`config.mk`:
```
export PLATFORM = ihp-sg13g2
export DESIGN_NAME = display_scan
export DESIGN_NICKNAME = d
export VERILOG_FILES = /design/src/rtl/display_scan.sv
export SDC_FILE = /design/constraint.sdc
export NUM_CORES = 1
export LEC_CHECK = 0
export ABC_AREA = 1
export BUFFER_PORTS_ARGS = -buffer_cell sg13g2_buf_1
export CAP_MARGIN = 10
export CORE_MARGIN = 18
export CORE_UTILIZATION = 59
export CTS_CLUSTER_SIZE = 6
export DETAILED_ROUTE_END_ITERATION = 8
export PLACE_DENSITY = 0.85
export SLEW_MARGIN = 40
export SYNTH_ARGS = -nofsm -noshare
export SYNTH_HDL_FRONTEND = slang
export SYNTH_SLANG_ARGS = --single-unit
```
`constraint.sdc`:
```
create_clock -name clk -period 2.2 [get_ports clk]
set_input_delay 0.66 -clock clk [delete_from_list [all_inputs] [get_ports clk]]
set_output_delay 0.66 -clock clk [all_outputs]
set_load 0.005 [all_outputs]
```
`src/rtl/display_scan.sv`:
```
// display_scan
//   Converts an 8-bit binary value to three BCD digits with a shift-and-add-3
//   (double dabble) FSM, then time-multiplexes the digits onto a common
//   active-low 7-segment display.
//
// Parameters
//   REFRESH_DIV : clk cycles each digit stays lit before the scan advances (>= 2)
//   BLANK_LZ    : 1 = blank leading zeros, 0 = always show all three digits
//
// Ports
//   clk       : system clock, all registers update on the rising edge
//   rst       : synchronous active-low reset
//   value_in  : binary value 0..255, sampled only on an accepted load
//   load      : single-cycle request to convert value_in
//   busy      : high while a conversion is in progress
//   an        : active-low one-hot digit enable (bit 0 units, 1 tens, 2 hundreds)
//   display   : active-low segments, display[0] = a ... display[6] = g
//   dbg_state : current conversion FSM state (0 IDLE, 1 CONVERT, 2 LATCH)
//
// Handshake: load is a one-cycle pulse that is accepted only while the FSM is
// in IDLE (busy low and not the LATCH cycle); any other load is dropped, never
// queued. busy rises at the accepting edge and falls at the LATCH edge, when
// the new digits become visible.
module display_scan #(
  parameter int REFRESH_DIV = 50000,
  parameter bit BLANK_LZ    = 1'b1
) (
  input  logic       clk,
  input  logic       rst,
  input  logic [7:0] value_in,
  input  logic       load,
  output logic       busy,
  output logic [2:0] an,
  output logic [0:6] display,
  output logic [1:0] dbg_state
);

  typedef enum logic [1:0] {
    S_IDLE    = 2'd0,
    S_CONVERT = 2'd1,
    S_LATCH   = 2'd2
  } state_t;

  localparam int CW = (REFRESH_DIV > 2) ? $clog2(REFRESH_DIV) : 1;

  state_t        r_state;
  logic          r_busy;
  logic [7:0]    r_bin;
  logic [11:0]   r_bcd;
  logic [2:0]    r_bit_cnt;
  logic [3:0]    r_hun;
  logic [3:0]    r_ten;
  logic [3:0]    r_uni;
  logic [CW-1:0] r_refresh;
  logic [1:0]    r_idx;

  logic [3:0]    w_adj_u;
  logic [3:0]    w_adj_t;
  logic [3:0]    w_adj_h;
  logic [3:0]    w_digit;
  logic          w_blank;
  logic [0:6]    w_seg;

  // Add-3 correction applied to each nibble before the shift so that a
  // nibble of 5..9 carries correctly into the next decade after doubling.
  assign w_adj_u = (r_bcd[3:0]  >= 4'd5) ? r_bcd[3:0]  + 4'd3 : r_bcd[3:0];
  assign w_adj_t = (r_bcd[7:4]  >= 4'd5) ? r_bcd[7:4]  + 4'd3 : r_bcd[7:4];
  assign w_adj_h = (r_bcd[11:8] >= 4'd5) ? r_bcd[11:8] + 4'd3 : r_bcd[11:8];

  // Conversion FSM
  always_ff @(posedge clk) begin
    if (!rst) begin
      r_state   <= S_IDLE;
      r_busy    <= 1'b0;
      r_bin     <= 8'd0;
      r_bcd     <= 12'd0;
      r_bit_cnt <= 3'd0;
      r_hun     <= 4'd0;
      r_ten     <= 4'd0;
      r_uni     <= 4'd0;
    end else begin
      case (r_state)
        S_IDLE: begin
          if (load) begin
            r_bin     <= value_in;
            r_bcd     <= 12'd0;
            r_bit_cnt <= 3'd0;
            r_busy    <= 1'b1;
            r_state   <= S_CONVERT;
          end
        end
        S_CONVERT: begin
          // {bcd, bin} shifted left by one after the nibble correction
          r_bcd     <= {w_adj_h[2:0], w_adj_t, w_adj_u, r_bin[7]};
          r_bin     <= {r_bin[6:0], 1'b0};
          r_bit_cnt <= r_bit_cnt + 3'd1;
          if (r_bit_cnt == 3'd7) begin
            r_state <= S_LATCH;
          end
        end
        S_LATCH: begin
          // Digits change only here, so the display never shows a partial result.
          r_hun   <= r_bcd[11:8];
          r_ten   <= r_bcd[7:4];
          r_uni   <= r_bcd[3:0];
          r_busy  <= 1'b0;
          r_state <= S_IDLE;
        end
        default: begin
          r_busy  <= 1'b0;
          r_state <= S_IDLE;
        end
      endcase
    end
  end

  // Scan counter runs free of the FSM; the digit index steps on each wrap.
  always_ff @(posedge clk) begin
    if (!rst) begin
      r_refresh <= '0;
      r_idx     <= 2'd0;
    end else begin
      if (r_refresh == CW'(REFRESH_DIV - 1)) begin
        r_refresh <= '0;
        r_idx     <= (r_idx == 2'd2) ? 2'd0 : r_idx + 2'd1;
      end else begin
        r_refresh <= r_refresh + CW'(1);
      end
    end
  end

  // Digit select and leading-zero blanking
  always_comb begin
    w_digit = r_uni;
    w_blank = 1'b0;
    an      = 3'b110;
    case (r_idx)
      2'd1: begin
        w_digit = r_ten;
        w_blank = BLANK_LZ && (r_hun == 4'd0) && (r_ten == 4'd0);
        an      = 3'b101;
      end
      2'd2: begin
        w_digit = r_hun;
        w_blank = BLANK_LZ && (r_hun == 4'd0);
        an      = 3'b011;
      end
      default: begin
        w_digit = r_uni;
        w_blank = 1'b0;
        an      = 3'b110;
      end
    endcase
  end

  // Segment decoder, order a..g, active-low; 10..15 cannot occur but decode dark.
  always_comb begin
    w_seg = 7'b1111111;
    case (w_digit)
      4'd0:    w_seg = 7'b0000001;
      4'd1:    w_seg = 7'b1001111;
      4'd2:    w_seg = 7'b0010010;
      4'd3:    w_seg = 7'b0000110;
      4'd4:    w_seg = 7'b1001100;
      4'd5:    w_seg = 7'b0100100;
      4'd6:    w_seg = 7'b0100000;
      4'd7:    w_seg = 7'b0001111;
      4'd8:    w_seg = 7'b0000000;
      4'd9:    w_seg = 7'b0000100;
      default: w_seg = 7'b1111111;
    endcase
  end

  assign display   = w_blank ? 7'b1111111 : w_seg;
  assign busy      = r_busy;
  assign dbg_state = r_state;

endmodule
```
Yosys cells after proc, flatten, opt, wreduce, memory -nomap -nowiden --
Memory sizes are Yosys's and may differ from the RTL's. Index checks and enable logic that the tools add are counted.
Operators by class: $add $sub $neg 6, $lt $le $gt $ge 3, equality and inequality tests 8, mux-type cells 19, bitwise gates (word level) 2, reductions and logical operators 9
Operator list (count):
- one-hot mux 12 bit (2 select lines) | 1
- adder 16 x 1 -> 16 bit, second input constant | 1
- == test 16 bit, second input constant | 1
- one-hot mux 8 bit (2 select lines) | 1
- greater-or-equal comparator 4 x 3 -> 1 bit, second input constant | 3
- two-way mux 12 bit | 1
- one-hot mux 3 bit (2 select lines) | 2
- adder 4 x 2 -> 4 bit, second input constant | 2
- logical NOT 4 bit | 2
- two-way mux 4 bit | 2
- two-way mux 8 bit | 1
- one-hot mux 4 bit (2 select lines) | 1
- two-way mux 7 bit | 1
- two-way mux 2 bit | 3
- two-way mux 3 bit | 2
- AND reduction 2 bit | 3
- == test 2 x 1 -> 1 bit, second input constant | 2
- == test 2 bit, second input constant | 2
- inequality test 2 bit, second input constant | 2
- one-hot mux 1 bit (2 select lines) | 2
- one-hot mux 2 bit (2 select lines) | 1
- adder 3 x 1 -> 3 bit, second input constant | 1
- adder 3 x 2 -> 3 bit, second input constant | 1
- == test 3 bit, second input constant | 1
- 7 further kinds | 8
Word-level totals: bits in registers 56, bits in read-only memories 112, bits of input ports 11, output and inout bits 13, word-level logic and storage cells 58, memories kept 1
Memories:
- (name not given) | depth 16, width 7, read ports 1, clocked after Yosys merged registers in 0, wr ports 0, RTL line 159 | case (w_digit)

Longest topological paths before layout --
Gate-level depths: netlist (run 1).
depth in word-level cells 4, mapped depth 12, depth with buffers taken out 11

Worst setup path after synthesis (run 1) --
No wires, ideal clock.
path type flip-flop to output port, start register r_idx[0], end output display[3] (netlist bit), arrival time 1.114 ns, required time 1.540 ns, path slack 0.426 ns, cell stages (with the launch flop) 13, buffers on the path 1, cell sequence dfrbpq_1 -> inv_1 -> nor2_1 -> nor2_2 -> nand2_1 -> and3_1 -> inv_1 -> nor2_2 -> inv_1 -> nand2b_1 -> and2_1 -> buf_2 -> nand3_1
Between the ends: word-level cells in the longest chain between the ends 4, elaborated cells between the ends (all ways) 6, classes of those cells eq/ne: 2; mux: 3; memory: 1
RTL lines:
- start, declared | RTL line 55 | logic [1:0] r_idx;
- start signal, assigned | RTL line 125 | r_idx <= (r_idx == 2'd2) ? 2'd0 : r_idx + 2'd1;
- == test 2 bit or == test 2 x 1 -> 1 bit (tied branches) | RTL line 137 | case (r_idx)
- one-hot mux 4 bit (2 select lines) | RTL line 137
- memory (16 x 7 bit)
- two-way mux 7 bit (*) | RTL line 174 | assign display = w_blank ? 7'b1111111 : w_seg;
- end, declared | RTL line 34 | output logic [0:6] display,
Every way passes the cells marked *; elsewhere a longest branch is shown, timed or not.

Worst setup path in the final report (run 1) --
Same ends and word-level chain as after synthesis.

==> impl_results.md, run 1 <==
- Status: completed
- Post-Syn Area per Cell: between 15 and 20 sq um
- Final Critical Period: between 2 and 2.5 ns
- Area growth from synthesis to layout: 15.0%
- CTS tree: built
- WP data arrival: ~1.4 ns
- Hold bufs inserted after CTS: 0
- Crit Path Category: flip-flop to primary output
- Worst endpoint required time: roughly 1.5 ns
- Die height: about 130 um
- Total track usage: between 6 and 7%
- Reg2reg setup slack: around 0.68 ns
- Gr ovfl total: 0
- # port buffers: 23
- Min-delay src: r_refresh[0]
- Final hold vios: 0
- FF/Latch Area: between 2000 and 3000 sq um
- Main area contributors after synthesis: dfrbpq_1 54%, o21ai_1 9.1%, nand2_1 5.3%
- CP Launch Type: flip-flop
- Initial antenna violation count: 0
- Post-synth top area cell: dfrbpq_1
- Vias per inst: between 5 and 6
- Max clock buf depth: 2
- Final period utilization: a little over nine tenths
- Power Dens Cells: 339 nW/um^2
- Post-Syn Instances: 337
- Sequential fraction of the synthesis area: 54.0%
- # nets final: roughly 440
- Placement Setup Slack: 0.180 ns
- Fmax: 478 MHz
- Final setup fails: 0
- First-pass GRT wire length: 12.6 mm
- Most frequent cell after synthesis: dfrbpq_1
- Critical Path Source: r_idx[0]
- Max Slew Vio Count: 0
- Vias in the first global route: between 2,000 and 2,500
- TNS Setup: 0 ns
- Core footprint: 8360 sq um
- Post-route DRC: 0
- Routed vias: roughly 2,400
- #FFs+latches synth: 56
- Leakage power: roughly 180 nW
- Pins over their fanout limit: 0
- Min-Delay Path Depth: 1
- Clock skew: 0.00596 ns
- Worst R2R Path Depth: 9
- Initial core utilization: about three fifths
- Clk Latency, worst-skew pair: approximately 0.24 ns
- Setup crit end kind: primary output
- Detail Route Antenna Nets: 0
- R2r endpoint: r_refresh[15]
- Synthesized area: between 5000 and 6000 sq um
- TAP cells: 0
- Multi-input logic area: 1990 sq um
- CTS buffer count: 9
- Top cell type's share of synthesized area: between 50% and 60%
- Drt initial violations: roughly 150
- Root Driver: buf_4
- HPWL reported at the end of detailed placement: 6.10 mm
- Share of cells above drive strength 1: under 10%
- Synth warnings: 1
- WL/cell: 17.9 um
- Slew margin rel.: slightly below 90%
- Total Die Area: roughly 17,000 sq um
- Worst r2r src: r_refresh[2]
- Hold path endpoint: r_refresh[0]
- Worst Max-Slew Pin Slew: slightly above 0.3 ns
- Yosys cell types: 27
- Max cap viols: 0
- Post-synth top cells: 56 x dfrbpq_1, 51 x o21ai_1, 46 x inv_1
- Largest net degree at the start of global routing: 9
- Crit-path max FO: 6
- CTS clock-pin slew for the worst setup and hold paths: 0.05 ns
- Top FF cell, synth: dfrbpq_1
- Peak supply drop: approximately 0.0025 V
- Site Rows: 24
- Initial DRT Pass Iterations: 4
- Io pins: 24
- # diodes: 0
- Sink Count: 56
- H-tree depth: 3
- Fillers: about 410
- Die width: 129 um
- Detailed Route WL: 7.74 mm
- Hold Crit Class: flip-flop to flip-flop
- Worst setup margin: between 0.1 and 0.15 ns
- Gpl congestion: about 0.46
-- worst max-delay path by stage --
stage	end	slack [ns]	cells after the start
after CTS	display[3]	0.008	12
final	display[3]	0.11	12
after floorplan	display[3]	0.43	12
after global placement	display[3]	0.30	8
after detailed placement	display[3]	0.18	12
after global routing	display[3]	-0.04	12
-- power breakdown --
group | internal [mW] | switching (mW)
Sequential | 1.44 | 0.0226
Clock | 0.151 | 0.202
Combinational | 0.0594 | 0.105
Total | 1.65 | 0.329
-- critical path, cell delays in order (launching register included) --
cell	delay, ns
dfrbpq_1	0.22
inv_2	0.06
nor2_2	0.10
nor2_2	0.08
nand2_1	0.04
and3_1	0.12
inv_1	0.08
nor2_2	0.09
inv_1	0.05
nand2b_1	0.05
and2_2	0.13
nand3_1	0.09
buf_1	0.09
-- final cells by class --
type | count | area share (%)
clock buffers | 9 | 2.24
tie cells | 56 | 6.96
repair buffers | 40 | 5.03
inverters | 47 | 4.66
multi-input cells | 223 | 34.1
flip-flops and latches | 56 | 47.0
-- through the flow --
step / instances / util [%] / hold slack (ns) / power, mW / instance area, sq um
2_1_floorplan: 392 / - / 0.258 / 1.59 / 5480
3_3_place_gp: 417 / 67.7 / 0.275 / 1.64 / 5660
3_5_place_dp: 417 / 67.7 / 0.282 / 1.64 / 5660
4_1_cts: 426 / 69.3 / 0.297 / 1.99 / 5800
5_1_grt: 431 / 69.9 / 0.312 / 2.06 / 5840
6_report: 431 / 69.9 / 0.294 / 1.98 / 5840
-- layer usage --
layer   global-route usage (%)  part of all wire, %  wire [um]
Metal3                    10.9                   43       3300
Metal4                       0                  2.4        188
Metal5                       0                    0          0
Metal2                    17.0                   55       4240
-- registers in the layout (all words and copies together), names as in the netlist --
| register | count |
|---|---|
| busy | 1 |
| dbg_state | 2 |
| r_bcd | 12 |
| r_bin | 8 |
| r_bit_cnt | 3 |
| r_hun | 4 |
| r_idx | 2 |
| r_refresh | 16 |
| r_ten | 4 |
| r_uni | 4 |
-- layout by cell type, fill, tap and decap left out --
cell,count
nand2b_1,7
inv_8,1
a22oi_1,4
nor2_1,35
buf_2,2
and2_1,3
a21o_1,3
nor2_2,4
inv_2,2
and3_2,1
nor2b_1,1
o21ai_1,51
nor3_2,4
nand3_1,15
nor2b_2,1
tiehi,56
nor4_1,3
nand3b_1,1
and2_2,1
nand4_1,4
inv_1,44
a21oi_1,28
nand2_2,2
and3_1,2
nand2b_2,1
dfrbpq_1,56
buf_4,9
a221oi_1,1
nor3_1,14
buf_1,38
nand2_1,37
-- kinds of logic (layout without fill, tap and decap cells) --
family	Yosys count	after routing	synth area share (%)
other	1	56	0.143
AO/OA/AOI/OAI	87	87	16.0
buffers and inverters	57	96	6.75
flip-flops	56	56	54.0
AND/OR/NAND/NOR	136	136	23.1
-- repair_timing --
item,in CTS,in global routing
setup buffers,0,5
pin swaps,0,2
gates resized for setup,2,6
setup endpoints to repair,6,7
Power figures use the tool's default switching activity.
==> run 2, diff against run 1 <==
--- a/config.mk
+++ b/config.mk
@@ -8,7 +8,6 @@
 export ABC_AREA = 1
 export BUFFER_PORTS_ARGS = -buffer_cell sg13g2_buf_1
 export CAP_MARGIN = 10
-export CORE_MARGIN = 18
 export CORE_UTILIZATION = 59
 export CTS_CLUSTER_SIZE = 6
 export DETAILED_ROUTE_END_ITERATION = 8
==> run 2 against run 1 <==
Sequential power barely moved. Critical endpoint unchanged. Final cell count fell by 0.46%. First-iteration DRC count is 32% higher.
==> impl_results.md, run 2 (same netlist as run 1, synthesis figures left out) <==
- Tot Pwr: 1.98 mW (-0.14%)
- Status: completed
- Crit Path Category: flip-flop to primary output
- Clock skew: 0.00313 ns (-0.00284 ns)
- Sink Count: 56 (unchanged)
- Pins over their fanout limit: 0 (unchanged)
- WP data arrival: 1.41 ns (-0.02 ns)
- Max cap viols: 0 (unchanged)
- Share of cells above drive strength 1: 6.29% (-0.20 points)
- Fillers: 412 (-0.24%)
- Die width: 128 um (-0.78%)
- Gr ovfl total: 0 (unchanged)
- Routed vias: 2,398 (+1.7%)
- Core Util, Final: 69.7% (-0.17 points)
- # port buffers: 23 (unchanged)
- Total Die Area: 16,300 sq um (-1.5%)
- Hold Crit Class: flip-flop to flip-flop
- Largest net degree at the start of global routing: 9 (unchanged)
- First-pass GRT wire length: 12.8 mm (+1.2%)
- Crit-path max FO: 6 (unchanged)
- Final period utilization: 94.0% (-1.1 points)
- Root Driver: buf_4
- Worst endpoint required time: 1.54 ns (about the same)
- Drt initial violations: 195 (+32%)
- Detailed Route WL: 7.89 mm (+2.0%)
- Min-delay src: r_refresh[0]
- Io pins: 24 (unchanged)
- Worst setup margin: 0.131 ns (+0.0247 ns)
- Critical path buffers and inverters: 2 (-2)
- Initial core utilization: 60.7% (unchanged)
- Setup crit end kind: primary output
- Initial DRT Pass Iterations: 4 (unchanged)
- CTS buffer count: 9 (unchanged)
- CP cell instances: inv_2, nor2_2, nor2_2, a221oi_1, nand2b_1, and2_2, nand3_1, buf_1
- Core footprint: 8360 sq um (unchanged)
- Worst R2R Path Depth: 9 (unchanged)
- Routed wl Metal4: 195 um (+3.7%)
- WL Metal2: 4.47 mm (+5.4%)
- Reg2reg setup slack: 0.67 ns (about the same)
- Max incr delay on CP: 0.27 ns (+0.05 ns)
- Commonest cells after routing, fill and taps aside: 56 x dfrbpq_1, 56 x tiehi, 51 x o21ai_1, 43 x inv_1
- Site Rows: 24 (unchanged)
- Hold bufs inserted after CTS: 0 (unchanged)
- Top sig layer: Metal4
- Fmax: 483 MHz (+1.2%)
- Post-route DRC: 0 (unchanged)
- CTS tree: built
- Worst Max-Slew Pin Slew: 0.317 ns (+0.0111 ns)
- Max Slew Vio Count: 0 (unchanged)
- Final Critical Period: 2.07 ns (-0.0247 ns)
- WL Metal3: 3.23 mm (-2.3%)
- Vias in the first global route: 2,305 (-0.73%)
- Clk Latency, worst-skew pair: 0.24 ns (about the same)
- CTS clock-pin slew for the worst setup and hold paths: 0.05 ns (about the same)
- H-tree depth: 3 (unchanged)
- CP Launch Type: flip-flop
- Number of flip-flops in the largest register: 16 (unchanged)
- TAP cells: 0 (unchanged)
- # diodes: 0 (unchanged)
- Max clock buf depth: 2 (unchanged)
- Final setup fails: 0 (unchanged)
- # nets final: 442 (-0.45%)
- Area growth from synthesis to layout: 14.7%
- Multi-input logic area: 1990 sq um (unchanged)
- Placement Setup Slack: 0.173 ns (-0.00698 ns)
- Detail Route Antenna Nets: 0 (unchanged)
- Cell mode on critical path: nor2_2
- Initial antenna violation count: 0 (unchanged)
- HPWL reported at the end of detailed placement: 6.27 mm (+2.8%)
- Leakage power: 180 nW (+1.2%)
- WL/cell: 18.4 um (+2.5%)
- Worst r2r src: r_refresh[2]
- Peak supply drop: 0.00760 V (+200%)
- Slew margin rel.: 87.4% (-0.44 points)
- FF/Latch Area: 2740 sq um (unchanged)
- Gpl congestion: 0.467 (+0.86%)
- Largest Register: r_refresh
- Final hold vios: 0 (unchanged)
- Power Dens Cells: 339 nW/um^2 (+0.11%)
- Die height: 128 um (-0.78%)
- Min-Delay Path Depth: 1 (unchanged)
- Total track usage: 6.97% (+0.17 points)
- Top Registers: r_refresh (16), r_bcd (12), r_bin (8)
- Vias per inst: 5.59 (+2.2%)
- Hold path endpoint: r_refresh[0]
- Slowest CP cell: a221oi_1
- R2r endpoint: r_refresh[15]
- Crit path max-delay family: simple AND/OR/NAND/NOR gates
-- run 2: stage by stage --
step	hold WS [ns]	instances	instance area (sq um)	setup TNS (ns)
2_1_floorplan	0.258	392	5480	0
3_3_place_gp	0.273	417	5660	0
3_5_place_dp	0.278	417	5660	0
4_1_cts	0.292	427	5800	0
5_1_grt	0.300	429	5830	-0.0232
6_report	0.284	429	5830	0
-- run 2: report_power, final --
group	internal (mW)	total (mW)	switching, mW
clock network	0.151	0.350	0.199
registers	1.44	1.46	0.0228
logic	0.0584	0.164	0.105
-- run 2: final cells by class --
type	count	share of cell area [%]
multi-input combinational	223	34.2
inverter	47	4.70
sequential	56	47.1
clock buffer	9	2.24
tie	56	6.98
timing repair buffer	38	4.76
-- run 2: how the worst max path moves through the flow --
stage | from | to | slack (ns) | depth (start not counted)
2_1_floorplan | r_idx[0] | display[3] | 0.43 | 12
5_1_grt | r_idx[0] | display[3] | -0.02 | 8
3_5_place_dp | r_idx[0] | display[3] | 0.17 | 12
6_report | r_idx[0] | display[3] | 0.13 | 8
3_3_place_gp | r_idx[0] | display[3] | 0.30 | 8
4_1_cts | r_idx[1] | display[3] | 0.04 | 12
-- run 2: repair_timing --
action	4_1_cts	5_1_grt
setup endpoints to repair	6	6
gates resized for setup	2	5
setup buffers	1	2
pin swaps	1	1
-- run 2: per-layer routing --
| layer | global-route usage, % | vias up |
|---|---|---|
| Metal1 | - | 1291 |
| Metal3 | 10.0 | 51 |
| Metal4 | 0 | 0 |
| Metal5 | 0 | - |
| Metal2 | 19.0 | 1056 |
==> run 3, diff against run 2 <==
--- a/config.mk
+++ b/config.mk
@@ -6,12 +6,12 @@
 export NUM_CORES = 1
 export LEC_CHECK = 0
 export ABC_AREA = 1
-export BUFFER_PORTS_ARGS = -buffer_cell sg13g2_buf_1
 export CAP_MARGIN = 10
-export CORE_UTILIZATION = 59
+export CORE_UTILIZATION = 62
 export CTS_CLUSTER_SIZE = 6
 export DETAILED_ROUTE_END_ITERATION = 8
-export PLACE_DENSITY = 0.85
+export DONT_BUFFER_PORTS = 1
+export PLACE_DENSITY = 0.86
 export SLEW_MARGIN = 40
 export SYNTH_ARGS = -nofsm -noshare
 export SYNTH_HDL_FRONTEND = slang
==> constraint.sdc (replaced) <==
create_clock -name clk -period 2.6 [get_ports clk]
set_input_delay 0.78 -clock clk [delete_from_list [all_inputs] [get_ports clk]]
set_output_delay 0.78 -clock clk [all_outputs]
set_load 0.005 [all_outputs]
==> run 3 against run 2 <==
Combinational power down 27%. Sequential power decreased by 15%. Clock skew increased by 0.0027 ns.
==> impl_results.md, run 3 (same netlist as run 1, synthesis figures left out) <==
- TNS Setup: 0 ns (unchanged)
- TAP cells: 0 (unchanged)
- Int Pwr: 1.39 mW (-16%)
- WL/cell: 18.6 um (+1.4%)
- Commonest cells after routing, fill and taps aside: 56 x dfrbpq_1, 56 x tiehi, 51 x o21ai_1, 46 x inv_1
- Critical Path Source: r_idx[0]
- Number of flip-flops in the largest register: 16 (unchanged)
- Setup crit end kind: primary output
- R2r endpoint: r_refresh[15]
- Site Rows: 23 (-4.2%)
- Die width: 126 um (-1.8%)
- Resized cells post-CTS: 0 (-2)
- Initial antenna violation count: 0 (unchanged)
- Final Instance Count excl. Fillers: 400 (-6.8%)
- Final instance area: 5600 sq um (-3.9%)
- H-tree depth: 3 (unchanged)
- Reg2reg setup slack: 1.13 ns (+0.46 ns)
- Worst setup path endpoint: display[3]
- Worst Max-Slew Pin Slew: 0.290 ns (-0.0272 ns)
- # nets final: 413 (-6.6%)
- Routed vias: 2,279 (-5.0%)
- Crit Path Category: flip-flop to primary output
- Unrepaired setup endpoints after global routing: false
- Fmax: 425 MHz
- Root Driver: buf_4
- Leakage power: 160 nW (-11%)
- DP Cell Count: 391 (-6.2%)
- WP data arrival: 1.58 ns (+0.17 ns)
- Final hold vios: 0 (unchanged)
- CTS tree: built
- Final setup fails: 0 (unchanged)
- Power Dens Cells: 296 nW/um^2 (-13%)
- Final Critical Period: 2.36 ns
- Detailed Route WL: 7.46 mm (-5.5%)
- Fillers: 381 (-7.5%)
- CTS clock-pin slew for the worst setup and hold paths: 0.05 ns (about the same)
- Sink Count: 56 (unchanged)
- Max Slew Vio Count: 0 (unchanged)
- Placement Setup Slack: 0.516 ns (+0.344 ns)
- Vias in the first global route: 2,273 (-1.4%)
- Vias per inst: 5.70 (+1.9%)
- Comb pwr share: 7.3% (-1.0 points)
- Io pins: 24 (unchanged)
- Drt initial violations: 121 (-38%)
- Post-route DRC: 0 (unchanged)
- First-pass GRT wire length: 12.4 mm (-3.1%)
- Die height: 126 um (-1.8%)
- Seq pwr share: 74.9% (+0.9 points)
- Sw Ratio: 16.2% (-0.35 points)
- Initial DRT Pass Iterations: 4 (unchanged)
- CTS buffer count: 9 (unchanged)
- FF/Latch Area: 2740 sq um (unchanged)
- Largest net degree at the start of global routing: 27 (+18)
- Hold Crit Class: flip-flop to flip-flop
- Slew margin rel.: 88.4% (+1.1 points)
- Tot Pwr: 1.66 mW (-16%)
- Clock skew: 0.00583 ns (+0.00270 ns)
- Largest Register: r_refresh
- Share of cells above drive strength 1: 5.00% (-1.3 points)
- # diodes: 0 (unchanged)
- Peak supply drop: 0.00257 V (-66%)
- HPWL reported at the end of detailed placement: 5.80 mm (-7.5%)
- Detail Route Antenna Nets: 0 (unchanged)
- Crit-path max FO: 6 (unchanged)
- Worst endpoint required time: 1.82 ns (+0.28 ns)
- Final period utilization: roughly nine tenths
- Area of placed instances: 5470 sq um (-3.3%)
- Psw: 269 uW (-18%)
- Status: completed
- Worst R2R Path Depth: 9 (unchanged)
- Clk Latency, worst-skew pair: 0.23 ns (about the same)
- Total track usage: 6.89% (-0.085 points)
- Area growth from synthesis to layout: 10.3%
- Final hold slack: 0.283 ns (-0.00129 ns)
- Gr ovfl total: 0 (unchanged)
- Top Registers: r_refresh (16), r_bcd (12), r_bin (8)
- CP Launch Type: flip-flop
- Total Die Area: 15,800 sq um (-3.5%)
- Hold bufs inserted after CTS: 0 (unchanged)
- Clock power frac: 17.9% (+0.2 points)
- Worst setup margin: 0.245 ns (+0.113 ns)
- Max cap viols: 0 (unchanged)
- Gpl congestion: 0.458 (-1.8%)
- Core Util, Final: 71.4% (+1.7 points)
- Max clock buf depth: 2 (unchanged)
- Initial core utilization: 64.7% (+4.0 points)
- Worst r2r src: r_refresh[2]
- Pins over their fanout limit: 0 (unchanged)
- Setup bufs post-CTS: 0 (-1)
- Core footprint: 7850 sq um (-6.2%)
- # port buffers: 0 (-100%)
- Multi-input logic area: 1980 sq um (-0.45%)
==> run 3: area by class of cell <==
class,instances,area share [%]
clock buffer,9,2.33
inverter,47,4.80
multi-input combinational,223,35.5
sequential,56,49.0
tie,56,7.26
timing repair buffer,9,1.17
==> run 3: how the worst min path moves through the flow <==
| stage | from | end | slack, ns | cells after the start |
|---|---|---|---|---|
| final | r_refresh[0] | r_refresh[0] | 0.28 | 1 |
| after floorplan | r_refresh[0] | r_refresh[0] | 0.26 | 1 |
| after detailed placement | r_refresh[0] | r_refresh[0] | 0.27 | 1 |
| after global routing | r_refresh[0] | r_refresh[0] | 0.31 | 1 |
| after global placement | r_refresh[0] | r_refresh[0] | 0.27 | 1 |
| after CTS | r_refresh[0] | r_refresh[0] | 0.29 | 1 |
==> run 3: per-layer routing <==
layer / wire, um / track usage [%] / up-vias / part of all wire, %
Metal3: 3320 / 11.0 / 29 / 45
Metal5: 0 / 0 / - / 0
Metal2: 4000 / 17.4 / 1016 / 54
Metal4: 136 / 0 / 0 / 1.8
Metal1: - / - / 1234 / -
==> run 3: power by group through the flow <==
stage                     clock network, mW  registers, mW  logic, mW
after floorplan                           0           1.25     0.0981
after global placement                    0           1.26      0.114
after detailed placement                  0           1.26      0.117
after CTS                             0.308           1.24      0.118
after global routing                  0.338           1.24      0.137
final                                 0.296           1.24      0.120
==> run 3: critical path: stages, from the launching register on <==
cell	delay (ns)
dfrbpq_1	0.21
inv_1	0.08
nor2_1	0.21
nor2_2	0.12
nand2_1	0.05
and3_1	0.13
inv_1	0.08
nor2_2	0.07
inv_1	0.05
nand2b_1	0.06
and2_1	0.15
nand3_1	0.13
